$ cat src/rtl/rc_osc_freq_monitor.sv
// RC oscillator companion: enable sequencing with warm-up delay, osc_in
// synchronisation, and windowed edge counting with threshold checking.
module rc_osc_freq_monitor #(
  parameter int CNT_W       = 16,
  parameter int WIN_W       = 16,
  parameter int SYNC_STAGES = 2,
  parameter int STARTUP_CYC = 1024
) (
  input  logic             clk,
  input  logic             rst_n,
  input  logic             en,
  input  logic             start,
  input  logic             cont,
  input  logic [WIN_W-1:0] window_len,
  input  logic [CNT_W-1:0] thr_lo,
  input  logic [CNT_W-1:0] thr_hi,
  input  logic             fault_clr,
  input  logic             osc_in,
  output logic             osc_ena,
  output logic             ready,
  output logic             busy,
  output logic [CNT_W-1:0] count,
  output logic             count_valid,
  output logic             in_range,
  output logic             fault
);

  localparam int WARM_W = (STARTUP_CYC > 1) ? $clog2(STARTUP_CYC) : 1;
  localparam logic [WARM_W-1:0] WARM_LAST = WARM_W'(STARTUP_CYC - 1);

  typedef enum logic [1:0] {
    S_OFF   = 2'd0,
    S_WARM  = 2'd1,
    S_READY = 2'd2,
    S_MEAS  = 2'd3
  } state_t;

  state_t                 state_q, state_d;
  logic                   osc_ena_q, osc_ena_d;
  logic                   ready_q, ready_d;
  logic                   busy_q, busy_d;
  logic [CNT_W-1:0]       count_q, count_d;
  logic                   count_valid_q, count_valid_d;
  logic                   in_range_q, in_range_d;
  logic                   fault_q, fault_d;
  logic [WARM_W-1:0]      warm_cnt_q, warm_cnt_d;
  logic [WIN_W-1:0]       win_cnt_q, win_cnt_d;
  logic [WIN_W-1:0]       win_last_q, win_last_d;
  logic [CNT_W-1:0]       edge_cnt_q, edge_cnt_d;
  logic [SYNC_STAGES-1:0] sync_q, sync_d;
  logic                   prev_q, prev_d;

  logic                   rise;
  logic [CNT_W-1:0]       edge_next;
  logic                   range_ok;

  // Saturating increment: the edge counter sticks at all-ones instead of wrapping.
  function automatic logic [CNT_W-1:0] sat_inc(input logic [CNT_W-1:0] v,
                                               input logic inc);
    if (inc && (v != {CNT_W{1'b1}})) return v + CNT_W'(1);
    return v;
  endfunction

  // Inclusive window check; an inverted window (lo > hi) never matches.
  function automatic logic in_window(input logic [CNT_W-1:0] v,
                                     input logic [CNT_W-1:0] lo,
                                     input logic [CNT_W-1:0] hi);
    return (v >= lo) && (v <= hi);
  endfunction

  // Rising edge of the synchronised oscillator, and the count including it.
  always_comb begin
    rise      = sync_q[SYNC_STAGES-1] & ~prev_q;
    edge_next = sat_inc(edge_cnt_q, rise);
    range_ok  = in_window(edge_next, thr_lo, thr_hi);
  end

  // Next-state logic for the sequencer, measurement counters and result flags.
  always_comb begin
    sync_d        = {sync_q[SYNC_STAGES-2:0], osc_in};
    prev_d        = sync_q[SYNC_STAGES-1];
    state_d       = state_q;
    osc_ena_d     = osc_ena_q;
    ready_d       = ready_q;
    busy_d        = busy_q;
    count_d       = count_q;
    count_valid_d = 1'b0;
    in_range_d    = in_range_q;
    fault_d       = fault_q & ~fault_clr;
    warm_cnt_d    = warm_cnt_q;
    win_cnt_d     = win_cnt_q;
    win_last_d    = win_last_q;
    edge_cnt_d    = edge_cnt_q;

    if (!en) begin
      // Disabling drops everything back to OFF; results are left untouched.
      state_d   = S_OFF;
      osc_ena_d = 1'b0;
      ready_d   = 1'b0;
      busy_d    = 1'b0;
    end else begin
      case (state_q)
        S_OFF: begin
          state_d    = S_WARM;
          osc_ena_d  = 1'b1;
          warm_cnt_d = '0;
        end
        S_WARM: begin
          if (warm_cnt_q == WARM_LAST) begin
            state_d = S_READY;
            ready_d = 1'b1;
          end else begin
            warm_cnt_d = warm_cnt_q + WARM_W'(1);
          end
        end
        S_READY: begin
          if (start || cont) begin
            state_d    = S_MEAS;
            ready_d    = 1'b0;
            busy_d     = 1'b1;
            win_cnt_d  = '0;
            edge_cnt_d = '0;
            win_last_d = (window_len == '0) ? '0 : window_len - WIN_W'(1);
          end
        end
        S_MEAS: begin
          if (win_cnt_q == win_last_q) begin
            // Last window cycle: publish the count including this cycle's edge.
            state_d       = S_READY;
            ready_d       = 1'b1;
            busy_d        = 1'b0;
            count_d       = edge_next;
            count_valid_d = 1'b1;
            in_range_d    = range_ok;
            if (!range_ok) fault_d = 1'b1;
          end else begin
            win_cnt_d  = win_cnt_q + WIN_W'(1);
            edge_cnt_d = edge_next;
          end
        end
        default: begin
          state_d   = S_OFF;
          osc_ena_d = 1'b0;
          ready_d   = 1'b0;
          busy_d    = 1'b0;
        end
      endcase
    end
  end

  // State, counters, synchroniser and registered outputs.
  always_ff @(posedge clk or negedge rst_n) begin
    if (!rst_n) begin
      state_q       <= S_OFF;
      osc_ena_q     <= 1'b0;
      ready_q       <= 1'b0;
      busy_q        <= 1'b0;
      count_q       <= '0;
      count_valid_q <= 1'b0;
      in_range_q    <= 1'b0;
      fault_q       <= 1'b0;
      warm_cnt_q    <= '0;
      win_cnt_q     <= '0;
      win_last_q    <= '0;
      edge_cnt_q    <= '0;
      sync_q        <= '0;
      prev_q        <= 1'b0;
    end else begin
      state_q       <= state_d;
      osc_ena_q     <= osc_ena_d;
      ready_q       <= ready_d;
      busy_q        <= busy_d;
      count_q       <= count_d;
      count_valid_q <= count_valid_d;
      in_range_q    <= in_range_d;
      fault_q       <= fault_d;
      warm_cnt_q    <= warm_cnt_d;
      win_cnt_q     <= win_cnt_d;
      win_last_q    <= win_last_d;
      edge_cnt_q    <= edge_cnt_d;
      sync_q        <= sync_d;
      prev_q        <= prev_d;
    end
  end

  assign osc_ena     = osc_ena_q;
  assign ready       = ready_q;
  assign busy        = busy_q;
  assign count       = count_q;
  assign count_valid = count_valid_q;
  assign in_range    = in_range_q;
  assign fault       = fault_q;

endmodule

$ cat config.mk
export PLATFORM = ihp-sg13g2
export DESIGN_NAME = rc_osc_freq_monitor
export DESIGN_NICKNAME = d
export VERILOG_FILES = /design/src/rtl/rc_osc_freq_monitor.sv
export SDC_FILE = /design/constraint.sdc
export NUM_CORES = 1
export LEC_CHECK = 0
export ABC_CLOCK_PERIOD_IN_PS = 2000
export BUFFER_PORTS_ARGS = -buffer_cell sg13g2_buf_2
export CORE_MARGIN = 25
export CORE_UTILIZATION = 45
export DETAILED_ROUTE_END_ITERATION = 8
export PLACE_DENSITY = 0.68
export SLEW_MARGIN = 20
export SYNTH_ARGS = -nofsm -noshare
export SYNTH_HDL_FRONTEND = slang
export SYNTH_SLANG_ARGS = --single-unit
$ cat constraint.sdc
create_clock -name clk -period 2 [get_ports clk]
set_input_delay 0.4 -clock clk [delete_from_list [all_inputs] [get_ports clk]]
set_output_delay 0.4 -clock clk [all_outputs]
set_load 0.02 [all_outputs]
==> results of run 1 <==
## layer usage
layer   track usage  routed length (um)
Metal4     0.000553                1300
Metal5            0                  22
Metal3        0.118                9950
Metal2        0.196               12100
## registers in the layout, summed over array words and instances (netlist names), 2 cells and up
signal and count:
edge_cnt_q 16, win_cnt_q 16, state_q 2, warm_cnt_q 10, count 16, win_last_q 16, sync_q 2
## power breakdown
group | switching [W] | internal, W
registers | 0.0000132 | 0.00230
logic | 0.000112 | 0.0000793
clock network | 0.000560 | 0.00121
## metrics by stage
step	std cells	area [um^2]	power, W
after floorplan	734	10300	0.00242
after global placement	863	11300	0.00251
after detailed placement	863	11300	0.00252
after CTS	891	12200	0.00431
after global routing	902	12300	0.00438
final	902	12300	0.00428
## what timing repair did
| item | in CTS | in global routing |
|---|---|---|
| setup buffers | 0 | 13 |
| gates resized for setup | 0 | 15 |
| cloned | 0 | 0 |
| pin swaps | 2 | 15 |
| setup endpoints to repair | 2 | 2 |
## logic make-up after synthesis
kind of cell           after synthesis
AND/OR/NAND/NOR                    302
multiplexers                         8
buffers and inverters              109
AO/OA/AOI/OAI                      177
XOR/XNOR                            53
flip-flops                          85
## cell type report
cell class                      count  area [um^2]  share of cell area
Multi-Input combinational cell    540         5420               0.441
Inverter                           55          299              0.0244
Timing Repair Buffer              194         1580               0.129
Clock buffer                       17          749              0.0610
Clock inverter                     11         59.9             0.00488
Sequential cell                    85         4170               0.339
## final timing paths
check,slack [ns],from,to
setup / recovery,0.05,prev_q$_DFF_PN0_,in_range$_DFFE_PN0P_
hold / removal,0.19,osc_in,sync_q[0]$_DFF_PN0_
setup reg to reg,0.05,prev_q$_DFF_PN0_,in_range$_DFFE_PN0P_
hold reg to reg,0.20,sync_q[0]$_DFF_PN0_,sync_q[1]$_DFF_PN0_
max in group asynchronous,1.14,rst_n,count[14]$_DFFE_PN0P_
min in group asynchronous,0.35,rst_n,win_last_q[4]$_DFFE_PN0P_
## cells in the final DEF, fill, tap and decap left out, types with 10 or more instances in the layout
cell,n
or2_1,13
nor3_1,34
nand3_1,28
dfrbpq_1,83
a21oi_1,47
buf_1,104
buf_2,88
nor2_1,59
nor2b_1,13
nand2_1,63
a22oi_1,29
and2_1,12
buf_16,16
nand4_1,15
xor2_1,32
nand2b_1,15
a221oi_1,10
inv_1,66
xnor2_1,21
o21ai_1,81
nor4_1,13
==> results.cfg, run 1 <==
[cells_and_area]
utilization = 0.553
layout-drive-gt1-share = 0.135
diodes = 0
area_growth_pct = 18.8
nNetsFinal = 948
fillers = 1262

[clock_network]
cts_buffer_depth = 2
root_buffer = buf_8
cts_sinks = 85
ctsHoldBuffers = 0
cts_inserted_buffers = 17
clk_latency_ns = 0.30
clkTransAtPathRegs_ns = 0.03
cts_tree = done
htreeDepth = 4

[synthesis]
syn_inst = 734
yosysMostFrequentCell = dfrbpq_1
synth_compound_area_frac = 0.169
syn_avg_cell_area_um2 = 14.1
synth_cell_type_count = 35
ys_seq_area_frac = 0.403
yosysWarningCount = 1
synth_xor_area_frac = 0.0745
synth_top_area_frac = 0.403
synth_nets = 789
netlist_area_mm2 = 0.0103
ys_ff_latch = 85
synth_comb_area_leader = simple AND/OR/NAND/NOR gates
synth_common_cells = dfrbpq_1 (85), o21ai_1 (81), nand2_1 (65)
synth_top_flop_cell = dfrbpq_1
yosys-mux-area-fraction = 0.0142
synth_area_leaders = dfrbpq_1 (40%), o21ai_1 (7.1%), nand2_1 (4.6%)
synth_simple_gate_area_frac = 0.265
netlist.top_cell.by_area = dfrbpq_1

[detailed_routing]
wl_um = 23400
via_count = 5802
drc_errors = 0
ant_nets = 0
viasPerCell = 6.43
drtIter0Drc = 329
dr.pass1.iters = 5
wl_per_cell_um = 25.9

[critical_path]
critPathBufInv = 2
max_stage_delay_ns = 0.22
startpoint_type = flop
arrival_ns = 2.13
critPathKind = reg -> reg
crit_fanout = 4
crit_path_end_kind = flop
crit_chain = nand3b_1 > buf_4 > or4_1 > buf_1 > nor4_2 > mux2_2 > nand3_1 > a221oi_1 > and4_1 > a221oi_1 > a21oi_2 > and2_1
r2r_cells = 12
crit_cells = 12
cpMostUsedCell = a221oi_1
critPathTopFamily = simple AND/OR/NAND/NOR gates
cp.required_ns = 2.18
crit_slowest_cell = or4_1

[timing]
period_share = 0.973
fin_skew_ns = 0.00409
worstMarginPinSlew_ns = 0.305
tns_ns = 0
slew_violations = 0
drv_fanout = 1
hold_viol = 0
relSlewSlack = 0.879
max_freq_mhz = 514
period_needed_ns = 1.95
holdWs_ns = 0.192
setup_viol = 0
fin_ws_ns = 0.0538

[placement]
gp_congestion = 0.501
dpl_worst_slack_ns = -0.0262
hpwl_um = 18700
port_buffers = 76

[run_status]
violations = fanout limit
status = finished with violations

[grt]
antenna_found_initial = 0
grt_pass1_vias = 5574
grt_pass1_wl_um = 35700
grt_overflow = 0
grt_max_degree = 17
grtUsageTotal = 0.0765

[pwr]
p_leak_nw = 685
powerDensity_mw_per_mm2 = 348
ir_worst_vdd_mv = 8.90

[floorplan]
die_w_um = 202
core_mm2 = 0.0222
rows = 39
initial_core_util = 0.465
taps = 0
num_io_pins = 77
die_area_mm2 = 0.0406
die_h_um = 202

[worst_hold_path]
whs_path_depth = 1
hold_class = in -> reg

[run]
maxCapViolations = 0
Note: power is estimated with default switching activity, not from simulation.
==> run 2, diff against run 1 <==
--- a/config.mk
+++ b/config.mk
@@ -7,10 +7,12 @@
 export LEC_CHECK = 0
 export ABC_CLOCK_PERIOD_IN_PS = 2000
 export BUFFER_PORTS_ARGS = -buffer_cell sg13g2_buf_2
+export CELL_PAD_IN_SITES_DETAIL_PLACEMENT = 0
+export CELL_PAD_IN_SITES_GLOBAL_PLACEMENT = 2
 export CORE_MARGIN = 25
-export CORE_UTILIZATION = 45
+export CORE_UTILIZATION = 34
 export DETAILED_ROUTE_END_ITERATION = 8
-export PLACE_DENSITY = 0.68
+export PLACE_DENSITY_LB_ADDON = 0.1
 export SLEW_MARGIN = 20
 export SYNTH_ARGS = -nofsm -noshare
 export SYNTH_HDL_FRONTEND = slang
==> run 2 against run 1 <==
The run ends with fanout limit, setup timing unresolved. Register-to-register slack got worse by 0.06 ns. Power increased by 0.52%. Worst setup slack got worse by 0.062 ns. Non-clock buffer count increased by 21. Clock power about the same. Clock-buffer cell count unchanged. First-iteration DRC count decreased by 0.30%. Routed wire length increased by 8.4%. Maximum frequency decreased by 3.1%. Hold slack improved by 0.0026 ns. Final cell count increased by 2.3%. Die area increased by 24%.
==> results.cfg, run 2 (synthesis gave the netlist of run 1 again) <==
[pwr]
p_leak_nw = 1120
ir_worst_vdd_mv = 6.79
powerDensity_mw_per_mm2 = 343

[timing]
max_freq_mhz = 498
hold_viol = 0
holdWs_ns = 0.195
period_share = 1.00
worstMarginPinSlew_ns = 0.466
setup_viol = 1
period_needed_ns = 2.01
drv_fanout = 1
slew_violations = 0
grt_setup_unrepaired = true
fin_skew_ns = 0.00460
fin_ws_ns = -0.00867
relSlewSlack = 0.814

[grt]
antenna_found_initial = 0
grtUsageTotal = 0.0661
use_metal4 = 0.00180
use_metal3 = 0.111
grt_overflow = 0
grt.busiest_layer = Metal2
grt_pass1_vias = 5737
grt_max_degree = 17
use_metal2 = 0.156
grt_pass1_wl_um = 38600

[cells_and_area]
most-common-layout-cells = buf_1 (112), buf_2 (97), dfrbpq_1 (83), o21ai_1 (81), inv_1 (66)
layout-drive-gt1-share = 0.150
finalNonFillerCells = 923
final_common_cell = buf_1
fillers = 1884
area_growth_pct = 21.2
nNetsFinal = 969
diodes = 0

[detailed_routing]
drtIter0Drc = 328
wl_um = 25300
dr.pass1.iters = 6
viasPerCell = 6.11
via_count = 5638
ant_nets = 0
wl_per_cell_um = 27.4
drc_errors = 0

[critical_path]
startpoint_type = flop
r2r_start = sync_q[1]$_DFF_PN0_
crit_path_end_kind = flop
regToRegSetupSlack_ns = -0.009
cp-startpoint = sync_q[1]$_DFF_PN0_
critPathKind = reg -> reg
arrival_ns = 2.19
crit_fanout = 6
r2r-end = in_range$_DFFE_PN0P_
crit_end = in_range$_DFFE_PN0P_
r2r_cells = 13
cp.required_ns = 2.18

[placement]
dpl_worst_slack_ns = -0.239
port_buffers = 76
gp_congestion = 0.510
placed_cells = 877
hpwl_um = 20700

[clock_network]
root_buffer = buf_8
clk_latency_ns = 0.30
cts_buffer_depth = 2
cts_inserted_buffers = 17
cts_tree = done
ctsHoldBuffers = 0
clkTransAtPathRegs_ns = 0.03
htreeDepth = 4
cts_sinks = 85

[worst_hold_path]
whs_path_depth = 0
hold_class = reg -> reg

[run_status]
status = finished with violations
violations = fanout limit, setup timing

[floorplan]
rows = 45
die_w_um = 224
core_mm2 = 0.0296
initial_core_util = 0.350
num_io_pins = 77
die_h_um = 224
taps = 0
die_area_mm2 = 0.0503

[run]
maxCapViolations = 0
[run 2: worst min path at each step]
stage	startpoint	endpoint	slack, ns
6_report	sync_q[0]$_DFF_PN0_	sync_q[1]$_DFF_PN0_	0.19
5_1_grt	osc_in	sync_q[0]$_DFF_PN0_	0.17
4_1_cts	osc_in	sync_q[0]$_DFF_PN0_	0.18
3_5_place_dp	sync_q[0]$_DFF_PN0_	sync_q[1]$_DFF_PN0_	0.19
3_3_place_gp	sync_q[0]$_DFF_PN0_	sync_q[1]$_DFF_PN0_	0.19
2_1_floorplan	sync_q[0]$_DFF_PN0_	sync_q[1]$_DFF_PN0_	0.18
[run 2: critical path: stages, from the launching register on]
cell	delay (ns)
dfrbpq_1	0.19
nand3b_1	0.11
buf_2	0.11
nor4_2	0.19
buf_2	0.15
buf_8	0.09
a22oi_1	0.09
nand3b_1	0.15
or4_1	0.26
buf_1	0.08
buf_1	0.07
a221oi_1	0.16
o21ai_1	0.14
and2_1	0.10
[run 2: layout make-up]
type | instances | area, um^2 | share of cell area
Inverter | 55 | 299 | 0.0239
Clock inverter | 11 | 59.9 | 0.00478
Multi-Input combinational cell | 540 | 5450 | 0.435
Clock buffer | 17 | 749 | 0.0598
Sequential cell | 85 | 4170 | 0.333
Timing Repair Buffer | 215 | 1800 | 0.144
[run 2: routing by layer]
metal   wire, um  vias up
Metal1         -     2968
Metal2     13300     2578
Metal3     11600       92
Metal4       433        0
Metal5         0        -
[run 2: power breakdown]
group / switching [W] / internal [W]
Combinational: 0.000114 / 0.0000820
Clock: 0.000579 / 0.00121
Sequential: 0.0000128 / 0.00230
[run 2: through the flow]
stage	utilization	setup TNS [ns]	power (W)	area [um^2]
after floorplan	-	0	0.00242	10300
after global placement	0.390	-0.418	0.00252	11500
after detailed placement	0.390	-0.475	0.00253	11500
after CTS	0.420	0	0.00434	12400
after global routing	0.424	-0.242	0.00443	12500
final	0.424	-0.00867	0.00430	12500
[run 2: what timing repair did]
item / in CTS / in global routing
gates cloned: 0 / 0
gates resized for setup: 7 / 9
setup buffers: 8 / 11
setup endpoints to repair: 2 / 5
pin swaps: 12 / 27
==> run 3, diff against run 2 <==
--- a/config.mk
+++ b/config.mk
@@ -10,7 +10,8 @@
 export CELL_PAD_IN_SITES_DETAIL_PLACEMENT = 0
 export CELL_PAD_IN_SITES_GLOBAL_PLACEMENT = 2
 export CORE_MARGIN = 25
-export CORE_UTILIZATION = 34
+export CORE_UTILIZATION = 35
+export CTS_BUF_LIST = sg13g2_buf_4
 export DETAILED_ROUTE_END_ITERATION = 8
 export PLACE_DENSITY_LB_ADDON = 0.1
 export SLEW_MARGIN = 20
==> run 3 against run 2 <==
The run ends with fanout limit unresolved. Worst setup slack better by 0.033 ns. Utilization fell by 0.63 points. Combinational power is essentially flat. Largest cell class unchanged. Clock skew is 0.0076 ns higher. Routed wire length down 0.99%.
==> results.cfg, run 3 (synthesis gave the netlist of run 1 again) <==
[critical_path]
critPathTopFamily = simple AND/OR/NAND/NOR gates
crit_path_end_kind = flop
critPathKind = reg -> reg
crit_fanout = 7
arrival_ns = 2.16
cp.required_ns = 2.19
crit_slowest_cell = or4_1
regToRegSetupSlack_ns = 0.02
crit_chain = nand3b_1 > buf_4 > nor4_2 > buf_2 > buf_8 > a22oi_1 > nand3b_1 > or4_1 > nor4_2 > buf_2 > a21oi_2 > o21ai_1 > and2_1
startpoint_type = flop
max_stage_delay_ns = 0.30
critPathBufInv = 4

[detailed_routing]
via_count = 5777
drtIter0Drc = 295
ant_nets = 0
viasPerCell = 6.17
drc_errors = 0
dr.pass1.iters = 5
wl_per_cell_um = 26.8
wl_um = 25100

[grt]
grt_overflow = 0
antenna_found_initial = 0
grtUsageTotal = 0.0680
grt_pass1_vias = 5882
grt_pass1_wl_um = 38200
grt_max_degree = 17

[timing]
setup_viol = 0
holdWs_ns = 0.188
hold_viol = 0
worstMarginPinSlew_ns = 0.333
grt_setup_unrepaired = true
slew_violations = 0
max_freq_mhz = 506
fin_skew_ns = 0.0122
period_share = 0.988
drv_fanout = 1
relSlewSlack = 0.867
period_needed_ns = 1.98

[floorplan]
die_w_um = 222
die_h_um = 222
die_area_mm2 = 0.0492
num_io_pins = 77
rows = 45
taps = 0
initial_core_util = 0.354
core_mm2 = 0.0291

[placement]
port_buffers = 76
gp_congestion = 0.528
hpwl_um = 20500

[cells_and_area]
area_growth_pct = 17.7
final_common_cell = buf_1
layout-drive-gt1-share = 0.158
utilization = 0.417
diodes = 0
most-common-layout-cells = buf_1 (118), buf_2 (103), dfrbpq_1 (83), o21ai_1 (81), inv_1 (66)
nNetsFinal = 982

[pwr]
p_leak_nw = 1100
ir_worst_vdd_mv = 3.17
powerDensity_mw_per_mm2 = 266

[clock_network]
htreeDepth = 4
clk_latency_ns = 0.30
cts_inserted_buffers = 17
root_buffer = buf_4
cts_buffer_depth = 2
cts_tree = done
clkTransAtPathRegs_ns = 0.05
cts_sinks = 85

[run_status]
status = finished with violations
violations = fanout limit

[worst_hold_path]
hold_class = in -> reg

[run]
maxCapViolations = 0
[run 3: cell types whose count changed in the layout (fill, tap and decap cells not counted), sizes merged]
cell | before | now
buf | 232 | 245
[run 3: final timing paths]
kind,depth (start not counted),to,start
min reg2reg,0,sync_q[1]$_DFF_PN0_,sync_q[0]$_DFF_PN0_
max in group asynchronous,4,edge_cnt_q[11]$_DFFE_PN0P_,rst_n
min in group asynchronous,2,win_cnt_q[7]$_DFFE_PN0P_,rst_n
max,13,in_range$_DFFE_PN0P_,sync_q[1]$_DFF_PN0_
max reg2reg,13,in_range$_DFFE_PN0P_,sync_q[1]$_DFF_PN0_
min,1,sync_q[0]$_DFF_PN0_,osc_in
[run 3: layout make-up]
cell class	count	area [um^2]
clock inverter	11	59.9
fill	1900	17000
inverter	55	299
multi-input combinational	540	5480
timing repair buffer	228	1910
sequential	85	4170
clock buffer	17	247
[run 3: per-stage QoR]
| stage | cell area, um^2 | power, W | cells | worst slack, ns | setup TNS (ns) |
|---|---|---|---|---|---|
| 2_1_floorplan | 10300 | 0.00242 | 734 | 0.0166 | 0 |
| 3_3_place_gp | 11600 | 0.00252 | 889 | -0.0609 | -0.0882 |
| 3_5_place_dp | 11600 | 0.00253 | 889 | -0.0718 | -0.407 |
| 4_1_cts | 12000 | 0.00326 | 924 | 0.00317 | 0 |
| 5_1_grt | 12200 | 0.00335 | 936 | -0.117 | -0.202 |
| 6_report | 12200 | 0.00323 | 936 | 0.0243 | 0 |
[run 3: layer usage]
layer / vias to the layer above / routed length (um) / track usage
Metal3: 117 / 10900 / 0.107
Metal2: 2663 / 13600 / 0.172
Metal1: 2994 / - / -
Metal4: 3 / 610 / 0
Metal5: - / 19 / 0
[run 3: where the power goes]
part,internal [W],total (W),switching (W)
logic,0.0000832,0.000198,0.000115
registers,0.00229,0.00230,0.0000125
clock network,0.000327,0.000736,0.000408
total,0.00270,0.00323,0.000535
[run 3: repair_timing]
item | CTS | global route
setup endpoints to repair | 2 | 9
pin swaps | 11 | 15
hold buffers | 0 | 0
setup buffers | 7 | 12
resized for setup | 10 | 8
hold endpoints to repair | 0 | 0
